**src/rtl/pipe_pkg.sv**
```systemverilog
// Shared types for the pipeline stage registers: fetch payload layout,
// its width, and the occupancy encoding of a skid-buffered stage.
package pipe_pkg;

  localparam int unsigned FETCH_PAYLOAD_W = 129;

  typedef struct packed {
    logic [31:0] instr;
    logic [31:0] pc;
    logic [31:0] pc_plus4;
    logic        pred_taken;
    logic [31:0] pred_pc;
  } fetch_payload_t;

  typedef enum logic [1:0] {
    EMPTY = 2'd0,
    HALF  = 2'd1,
    FULL  = 2'd2
  } stage_state_e;

endpackage

```
**src/rtl/pipe_sat_counter.sv**
```systemverilog
// Saturating event counter: counts cycles with inc high, sticks at all-ones,
// synchronous clear.
module pipe_sat_counter #(
  parameter int unsigned WIDTH = 32
) (
  input  logic             clk,
  input  logic             clr,
  input  logic             inc,
  output logic [WIDTH-1:0] count
);

  // Count up until saturation; clear has priority.
  always_ff @(posedge clk) begin
    if (clr) begin
      count <= '0;
    end else if (inc && (count != {WIDTH{1'b1}})) begin
      count <= count + WIDTH'(1);
    end
  end

endmodule

```
**src/rtl/pipe_stage_skid.sv**
```systemverilog
// Valid/ready pipeline stage register with a main slot and a one-entry skid
// slot so in_ready can be registered without losing throughput. Flush kills
// all held entries. Optional perf counters (stall/flush) are built when
// PIPE_STAGE_PERF_EN is defined.
module pipe_stage_skid
  import pipe_pkg::*;
#(
  parameter int unsigned       DATA_W     = FETCH_PAYLOAD_W,
  parameter logic [DATA_W-1:0] RESET_DATA = '0
) (
  input  logic              clk,
  input  logic              rst,
  input  logic              flush,
  input  logic              in_valid,
  input  logic [DATA_W-1:0] in_data,
  output logic              in_ready,
  output logic              out_valid,
  output logic [DATA_W-1:0] out_data,
  input  logic              out_ready
`ifdef PIPE_STAGE_PERF_EN
  ,
  output logic [31:0]       stall_cnt,
  output logic [31:0]       flush_cnt
`endif
);

  stage_state_e      state;
  logic              main_v;
  logic              skid_v;
  logic [DATA_W-1:0] main_d;
  logic [DATA_W-1:0] skid_d;
  logic              in_xfer;
  logic              out_xfer;

  assign in_xfer   = in_valid & in_ready;
  assign out_xfer  = main_v & out_ready;
  assign out_valid = main_v;
  assign out_data  = main_d;

  // Occupancy FSM: reset and flush empty the stage; otherwise move entries
  // main <- in / skid, keeping the skid entry older than any new input.
  always_ff @(posedge clk) begin
    if (rst || flush) begin
      state    <= EMPTY;
      main_v   <= 1'b0;
      skid_v   <= 1'b0;
      main_d   <= RESET_DATA;
      skid_d   <= RESET_DATA;
      in_ready <= 1'b1;
    end else begin
      case (state)
        EMPTY: begin
          if (in_xfer) begin
            main_d <= in_data;
            main_v <= 1'b1;
            state  <= HALF;
          end
        end
        HALF: begin
          if (out_xfer && in_xfer) begin
            main_d <= in_data;
          end else if (out_xfer) begin
            main_v <= 1'b0;
            state  <= EMPTY;
          end else if (in_xfer) begin
            skid_d   <= in_data;
            skid_v   <= 1'b1;
            in_ready <= 1'b0;
            state    <= FULL;
          end
        end
        FULL: begin
          if (out_xfer) begin
            main_d   <= skid_d;
            skid_v   <= 1'b0;
            in_ready <= 1'b1;
            state    <= HALF;
          end
        end
        default: begin
          state    <= EMPTY;
          main_v   <= 1'b0;
          skid_v   <= 1'b0;
          in_ready <= 1'b1;
        end
      endcase
    end
  end

`ifdef PIPE_STAGE_PERF_EN
  logic stall_inc;
  logic flush_inc;

  assign stall_inc = main_v & ~out_ready;
  assign flush_inc = flush & (main_v | skid_v);

  pipe_sat_counter #(.WIDTH(32)) u_stall_cnt (
    .clk   (clk),
    .clr   (rst),
    .inc   (stall_inc),
    .count (stall_cnt)
  );

  pipe_sat_counter #(.WIDTH(32)) u_flush_cnt (
    .clk   (clk),
    .clr   (rst),
    .inc   (flush_inc),
    .count (flush_cnt)
  );
`endif

endmodule

```
**config.mk**
```make
export PLATFORM = asap7
export DESIGN_NAME = pipe_stage_skid
export DESIGN_NICKNAME = d
export VERILOG_FILES = /design/src/rtl/pipe_pkg.sv /design/src/rtl/pipe_sat_counter.sv /design/src/rtl/pipe_stage_skid.sv
export SDC_FILE = /design/constraint.sdc
export NUM_CORES = 1
export LEC_CHECK = 0
export BUFFER_PORTS_ARGS = -buffer_cell BUFx4_ASAP7_75t_R
export CAP_MARGIN = 20
export CORE_ASPECT_RATIO = 1.4
export CORE_MARGIN = 1
export CORE_UTILIZATION = 40
export CORNER = WC
export DETAILED_ROUTE_END_ITERATION = 10
export SYNTH_ARGS = -nofsm -noshare
export SYNTH_HDL_FRONTEND = slang
export SYNTH_SLANG_ARGS = --single-unit
```
**constraint.sdc**
```tcl
# times in ps, capacitances in fF
create_clock -name clk -period 505 [get_ports clk]
set_clock_uncertainty 10 [all_clocks]
set_input_delay 50.5 -clock clk [delete_from_list [all_inputs] [get_ports clk]]
set_output_delay 50.5 -clock clk [all_outputs]
set_load 2 [all_outputs]
```
==> qor.yml, run 1 <==
placement:
  hpwl_mm: 3.14
  dpl-instance-area_sq_um: 220
  gp_congestion: 0.523
  port_buffers: 264
die:
  dieArea_sq_um: 613
  die_h_um: 28.9
  io_pins: 265
  start_util: 0.404
  num_rows: 99
  core_sq_um: 512
  die_w_um: 21.2
worst_setup_path:
  worst-path-buf-inv: 1
  path_class: "flip-flop to flip-flop"
  end_kind: "flip-flop"
  rrSetupSlack_ps: 53
  cp_max_fo: 56
  critical-path-top-delay-family: "compound AO/OA/AOI/OAI gates"
  cp.required_ps: 605
  crit_slowest_cell: "DFFHQNx1"
  critical_path.max_stage_delay_ps: 121
  worstPathArrival_ps: 553
  crit_path_start_kind: "flip-flop"
  crit_chain: "OR4x2 > BUFx5 > OA211x2 > AO21x2"
sta:
  max_freq_mhz: 2210
  hold_violations: 0
  setup_violations: 0
  tightestPinTransition_ps: 227
  rsz0062_at_grt: "no"
  relSlewSlack: 0.289
  tns_ps: 0
  slew_violations: 0
  timing.final.crit_share: 0.895
  min_period_ps: 452
  hold_ws_ps: 6.46
finish:
  syn2layout_area_growth_pct: 14.9
  drive_above_1_share: 0.579
  stdcell_area_sq_um: 238
  nNetsFinal: 2075
  n_antenna_cell: 0
synth:
  synth_area_sq_um: 207
  async_flop_share: 0
  yosysTopAreaCell: "DFFHQNx1"
  synth_fp_nets: 1902
  ys_top_cells_by_count: "OA211x2, AO21x1, BUFx2, DFFHQNx1, INVx1"
  synth_most_common_cell: "OA211x2"
  yosysTopAreaCellShare: 0.369
  synth_area_leaders: "DFFHQNx1, OA211x2, AO21x1"
  synthDistinctLibCells: 22
  postSynthAreaPerCell_sq_um: 0.117
  yosys_warnings: 1
  synth_seq_cells: 262
  ys.flop_type: "DFFHQNx1"
  ys_seq_area_frac: 0.369
  syn_inst: 1768
clock_tree:
  insertion_delay_ps: 121
  root_buffer: "BUFx8"
  cts_tree: "done"
  clock_path_buffers: 3
  cts-buffers-inserted: 16
  clk_pin_slew_ps: 26
  clkSinkCount: 262
  cts_resized: 0
  htree_num_levels: 1
route:
  dr_wl_m4_um: 506
  vias: 16400
  routedWlPerCell_um: 2.46
  wl_m2_mm: 2.11
  drt_wl_total_mm: 5.28
  viasPerCell: 7.62
  ant_nets: 0
  wl_m3_mm: 2.53
  drt_iter0_markers: 452
  route.detailed.drc: 0
  first_pass_iters: 4
pwr:
  p_leak_uw: 3.69
  peakVddDrop_uv: 2170
  power_per_cell_area_mw_per_mm2: 4400
global_route:
  grt_pass1_wl_mm: 8.05
  grt.overflow.total: 0
  grt_max_degree: 71
  grt_pass1_vias: 14900
  grt.total_usage: 0.0996
worst_hold_path:
  worstHoldPathType: "input port to flip-flop"
run_status:
  status: "finished, final reports clean"
run:
  cap_violations: 0
-- per-stage QoR --
step	total power, uW	utilization	cells	setup WS, ps
floorplan	639	-	1768	96.1
finish	1050	0.464	2148	52.8
CTS	1050	0.460	2124	54.9
global route	1070	0.464	2148	37.7
detailed placement	686	0.429	1959	63.2
global placement	685	0.429	1959	63.3
-- flip-flops by register name, indices dropped and copies added, names as in the netlist --
signal / count
out_data: 129
skid_d: 129
in_ready: 1
out_valid: 1
state: 2
-- worst paths after layout --
kind	from	end	cells past startpoint
worst max-delay path	state[1]	out_data[74]	4
worst min-delay path	in_data[49]	skid_d[49]	3
worst max register to register	state[1]	out_data[74]	4
worst min register to register	in_ready	in_ready	2
-- metal layers --
layer,track usage,part of all wire
M2,0.241,0.40
M3,0.203,0.48
M4,0.0232,0.096
M5,0.0175,0.026
M6,0,0
M7,0,0
-- layout make-up --
| type | instances | area (sq um) |
|---|---|---|
| Clock buffer | 22 | 5.69 |
| Clock inverter | 5 | 0.365 |
| Fill cell | 2607 | 275 |
| Inverter | 264 | 11.6 |
| Multi-Input combinational cell | 928 | 94.3 |
| Sequential cell | 262 | 76.4 |
| Tap cell | 198 | 5.77 |
| Timing Repair Buffer | 469 | 43.4 |
-- cells in the final DEF (no fill, tap or decap), drive strengths merged --
| cell type | instances |
|---|---|
| BUF | 491 |
| OAI21 | 2 |
| NOR2 | 1 |
| AND2 | 130 |
| DFFHQN | 262 |
| OA21 | 7 |
| AO21 | 390 |
| NAND2 | 2 |
| OR3 | 1 |
| OA211 | 389 |
| OR4 | 1 |
| INV | 269 |
| AND5 | 1 |
| AND3 | 4 |
-- repair_timing --
item | 4_1_cts | 5_1_grt
hold endpoints to repair | 130 | 24
hold buffers | 138 | 24
setup buffers | 0 | 0
setup endpoints to repair | 0 | 0
-- power by group --
part | internal, uW | switching [uW]
clock network | 186 | 174
logic | 93.4 | 82.4
registers | 503 | 3.64
total | 782 | 260
-- tightest hold or removal path: stages --
cell	delay, ps
BUFx2	23
BUFx4	39
OA211x2	48
-- logic make-up (layout without fill, tap and decap cells) --
| logic type | after synthesis | count (layout) | share of synthesized area |
|---|---|---|---|
| buf+inv | 578 | 760 | 0.175 |
| simple gates | 140 | 140 | 0.0598 |
| compound gates | 788 | 788 | 0.396 |
| flops | 262 | 262 | 0.369 |
Power figures use the tool's default switching activity.
==> inputs of run 2 (changes only) <==
--- a/config.mk
+++ b/config.mk
@@ -8,7 +8,7 @@
 export BUFFER_PORTS_ARGS = -buffer_cell BUFx4_ASAP7_75t_R
 export CAP_MARGIN = 20
 export CORE_ASPECT_RATIO = 1.4
-export CORE_MARGIN = 1
+export CORE_MARGIN = 1.5
 export CORE_UTILIZATION = 40
 export CORNER = WC
 export DETAILED_ROUTE_END_ITERATION = 10
==> run 2 against run 1 <==
Core utilization fell by 0.36 points. Sequential share of layout area rose by 0.25 points. Critical path depth did not move. Via count fell by 0.67%. Count of clock-buffer cells in the layout rose by 4. Register-to-register slack got worse by 21 ps. Sequential cell count did not move. Combinational power barely moved. First-iteration DRC count fell by 5.8%. Die area rose by 8.3%. Critical endpoint is now out_data[24]. Highest routed layer unchanged.
==> qor.yml, run 2 (synthesized netlist as in run 1, its figures left out) <==
run_status:
  status: "finished, final reports clean"
worst_hold_path:
  worstHoldPathType: "input port to flip-flop"
  min_to: "in_ready"
  whs_path_depth: 4
  worstHoldStart: "in_valid"
worst_setup_path:
  reg2regPathDepth: 4
  r2r-start: "state[1]"
  r2r-end: "out_data[24]"
  worstPathArrival_ps: 577
  cp_max_fo: 73
  path_class: "flip-flop to flip-flop"
  rrSetupSlack_ps: 32
  cp.required_ps: 609
  crit_path_start_kind: "flip-flop"
  end_kind: "flip-flop"
pwr:
  power_per_cell_area_mw_per_mm2: 4430
  peakVddDrop_uv: 2250
  p_leak_uw: 3.66
clock_tree:
  htree_num_levels: 1
  cts_resized: 0
  clk_pin_slew_ps: 23
  cts-buffers-inserted: 16
  clock_path_buffers: 3
  cts_tree: "done"
  clkSinkCount: 262
  root_buffer: "BUFx8"
  insertion_delay_ps: 122
finish:
  syn2layout_area_growth_pct: 14.0
  final_cell_mix: "OA211x2, AO21x1, BUFx4"
  fin_cells: 2121
  final_common_cell: "OA211x2"
  fill_cells: 2566
  drive_above_1_share: 0.573
  n_antenna_cell: 0
  nNetsFinal: 2049
sta:
  tightestPinTransition_ps: 237
  timing.final.crit_share: 0.936
  relSlewSlack: 0.260
  max_freq_mhz: 2110
  setup_violations: 0
  hold_violations: 0
  slew_violations: 0
  min_period_ps: 473
  rsz0062_at_grt: "no"
  tns_ps: 0
placement:
  hpwl_mm: 3.13
  dp.cells: 1950
  gp_congestion: 0.529
  port_buffers: 264
route:
  viasPerCell: 7.67
  ant_nets: 0
  vias: 16300
  drt_iter0_markers: 426
  drt_wl_total_mm: 5.46
  dr_wl_m4_um: 573
  wl_m2_mm: 2.12
  route.detailed.drc: 0
  maxUsedRoutingLayer: "M5"
  wl_m3_mm: 2.60
  first_pass_iters: 4
  routedWlPerCell_um: 2.58
global_route:
  grt_max_degree: 106
  grt.total_usage: 0.0949
  grt_pass1_vias: 14900
  grt.overflow.total: 0
  grt_pass1_wl_mm: 8.27
die:
  die_h_um: 29.9
  core_sq_um: 512
  die_w_um: 22.2
  dieArea_sq_um: 664
  start_util: 0.404
  num_rows: 99
  io_pins: 265
run:
  cap_violations: 0
[run 2: worst max path at each step]
stage	startpoint	to	slack (ps)	depth (start not counted)
6_report	state[1]	out_data[24]	32	4
5_1_grt	state[0]	out_data[41]	30	5
4_1_cts	state[1]	out_data[41]	58	4
3_5_place_dp	state[1]	skid_d[23]	67	4
3_3_place_gp	state[1]	out_data[3]	58	4
2_1_floorplan	in_ready	skid_d[100]	96	7
[run 2: routing by layer]
layer  GRT usage  vias to the layer above
M1             -                     6213
M2         0.227                     8825
M3         0.190                     1071
M4        0.0249                      150
M5        0.0205                        0
M6             0                        0
M7             0                        -
[run 2: per-stage QoR]
stage / utilization / instance area [sq um] / power (uW) / setup WS, ps / hold WS, ps
floorplan: - / 207 / 639 / 96.1 / 73.3
global placement: 0.428 / 219 / 686 / 58.2 / 109
detailed placement: 0.428 / 219 / 686 / 67.2 / 110
CTS: 0.458 / 235 / 1050 / 58.5 / 0.138
global route: 0.460 / 236 / 1070 / 30.1 / -0.255
finish: 0.460 / 236 / 1040 / 32.1 / 5.71
[run 2: worst max-delay path, stage by stage (launching register included)]
cell      delay, ps
DFFHQNx1        121
OR4x2            93
BUFx6f           55
OA211x2         104
AO21x2           40
[run 2: layout make-up]
type	count	area (sq um)	share of cell area
clock buffer	26	5.98	0.0254
inverter	264	11.6	0.0494
multi-input combinational	928	94.3	0.400
sequential	262	76.4	0.324
tap	198	5.77	0.0245
timing repair buffer	443	41.6	0.177
[run 2: power breakdown]
part           switching (uW)  internal, uW  total [uW]
clock network             170           189         359
logic                    82.6          92.0         178
registers                3.63           503         507
total                     256           784        1040
[run 2: what timing repair did]
| item | in CTS | in global routing |
|---|---|---|
| endpoints found under the hold margin | 130 | 12 |
| hold buffers | 133 | 12 |
| setup buffers | 0 | 0 |
==> inputs of run 3 (changes only) <==
--- a/config.mk
+++ b/config.mk
@@ -8,10 +8,11 @@
 export BUFFER_PORTS_ARGS = -buffer_cell BUFx4_ASAP7_75t_R
 export CAP_MARGIN = 20
 export CORE_ASPECT_RATIO = 1.4
-export CORE_MARGIN = 1.5
+export CORE_MARGIN = 1
 export CORE_UTILIZATION = 40
 export CORNER = WC
 export DETAILED_ROUTE_END_ITERATION = 10
+export PLACE_DENSITY = 0.64
 export SYNTH_ARGS = -nofsm -noshare
 export SYNTH_HDL_FRONTEND = slang
 export SYNTH_SLANG_ARGS = --single-unit
==> run 3 against run 2 <==
Sequential power about the same. Final cell count increased by 1.6%. Global-route usage increased by 0.47 points. Hold slack improved by 0.54 ps. Via count increased by 1.0%. Sequential share of layout area decreased by 0.35 points. Register-to-register slack about the same. Critical path type unchanged. Critical endpoint is now out_data[76].
==> qor.yml, run 3 (synthesized netlist as in run 1, its figures left out) <==
pwr:
  power_frac_seq: 0.484
  peakVddDrop_uv: 2050
  p_sw_frac: 0.248
  p_int_uw: 784
  power_per_cell_area_mw_per_mm2: 4400
  p_switching_uw: 260
  p_leak_uw: 3.69
  clkPwrFrac: 0.344
  pwr-share-comb: 0.171
finish:
  nNetsFinal: 2082
  final_cell_mix: "OA211x2, AO21x1, BUFx4"
  n_antenna_cell: 0
  drive_above_1_share: 0.580
  syn2layout_area_growth_pct: 15.2
  fill_cells: 2488
  final_common_cell: "OA211x2"
route:
  ant_nets: 0
  drt_iter0_markers: 385
  first_pass_iters: 4
  routedWlPerCell_um: 2.45
  route.detailed.drc: 0
  viasPerCell: 7.63
  vias: 16400
  drt_wl_total_mm: 5.28
sta:
  rsz0062_at_grt: "no"
  setup_slack_ps: 33.5
  tightestPinTransition_ps: 247
  relSlewSlack: 0.228
  slew_violations: 0
  min_period_ps: 472
  hold_violations: 0
  setup_violations: 0
  tns_ps: 0
  max_freq_mhz: 2120
  timing.final.crit_share: 0.934
die:
  io_pins: 265
  die_h_um: 28.9
  die_w_um: 21.2
  core_sq_um: 512
  dieArea_sq_um: 613
  num_rows: 99
  start_util: 0.404
worst_setup_path:
  path_class: "flip-flop to flip-flop"
  end_kind: "flip-flop"
  worstPathArrival_ps: 573
  cp.required_ps: 606
  cp_max_fo: 79
  crit_path_start_kind: "flip-flop"
clock_tree:
  cts_tree: "done"
  clk_pin_slew_ps: 23
  postCtsSetupRepairBufs: 0
  clock_path_buffers: 3
  clkSinkCount: 262
  htree_num_levels: 1
  cts_hold_buf: 138
  cts_resized: 0
  cts-buffers-inserted: 16
  insertion_delay_ps: 122
  root_buffer: "BUFx8"
placement:
  hpwl_mm: 3.09
  gp_congestion: 0.527
  port_buffers: 264
  dp_slack_ps: 47.8
global_route:
  grt_pass1_vias: 14900
  grt_max_degree: 83
  grt_pass1_wl_mm: 8.01
  grt.total_usage: 0.0996
  grt.overflow.total: 0
run:
  cap_violations: 0
run_status:
  status: "finished, final reports clean"
worst_hold_path:
  worstHoldPathType: "input port to flip-flop"
==> run 3: changes by cell type in the layout (fill, tap and decap cells not counted), sizes merged <==
cell	change
BUF	+30
CKINVDC	+1
INV	+2
==> run 3: layout make-up <==
cell class / instances / area, sq um / area share
Multi-Input combinational cell: 928 / 94.3 / 0.396
Clock buffer: 23 / 5.76 / 0.0242
Sequential cell: 262 / 76.4 / 0.321
Inverter: 264 / 11.6 / 0.0488
Timing Repair Buffer: 476 / 43.9 / 0.184
Tap cell: 198 / 5.77 / 0.0242
Clock inverter: 3 / 0.467 / 0.00196
==> run 3: final timing paths <==
path	from	end	slack, ps	cells past startpoint
hold / removal	in_valid	in_ready	6	4
setup reg to reg	state[1]	out_data[76]	33	4
hold reg to reg	in_ready	in_ready	118	2
setup / recovery	state[1]	out_data[76]	33	4
==> run 3: per-layer routing <==
metal / wire (um) / vias up / global-route usage / share of wire
M1: - / 6279 / - / -
M2: 1950 / 8910 / 0.229 / 0.37
M3: 2660 / 1090 / 0.214 / 0.50
M4: 531 / 148 / 0.0213 / 0.10
M5: 138 / 2 / 0.0181 / 0.026
M6: 0 / 0 / 0 / 0
M7: 0 / - / 0 / 0
==> run 3: critical path: stages, from the launching register on <==
cell and delay [ps]:
DFFHQNx1 121, OR4x2 93, BUFx6f 60, OA211x2 101
AO21x2 40
==> run 3: stage by stage <==
| step | utilization | hold slack (ps) | cell area, sq um | power, uW | cells |
|---|---|---|---|---|---|
| floorplan | - | 73.3 | 207 | 639 | 1768 |
| global placement | 0.429 | 109 | 220 | 685 | 1960 |
| global route | 0.465 | 0.0970 | 238 | 1080 | 2154 |
| detailed placement | 0.429 | 110 | 220 | 686 | 1960 |
| CTS | 0.461 | 0.00654 | 236 | 1050 | 2124 |
| finish | 0.465 | 6.25 | 238 | 1050 | 2154 |
==> run 3: power by group through the flow <==
stage	Sequential (uW)	Combinational [uW]	Clock (uW)
2_1_floorplan	523	116	0
3_3_place_gp	524	161	0
3_5_place_dp	524	162	0
4_1_cts	507	177	367
5_1_grt	507	188	380
6_report	507	180	361
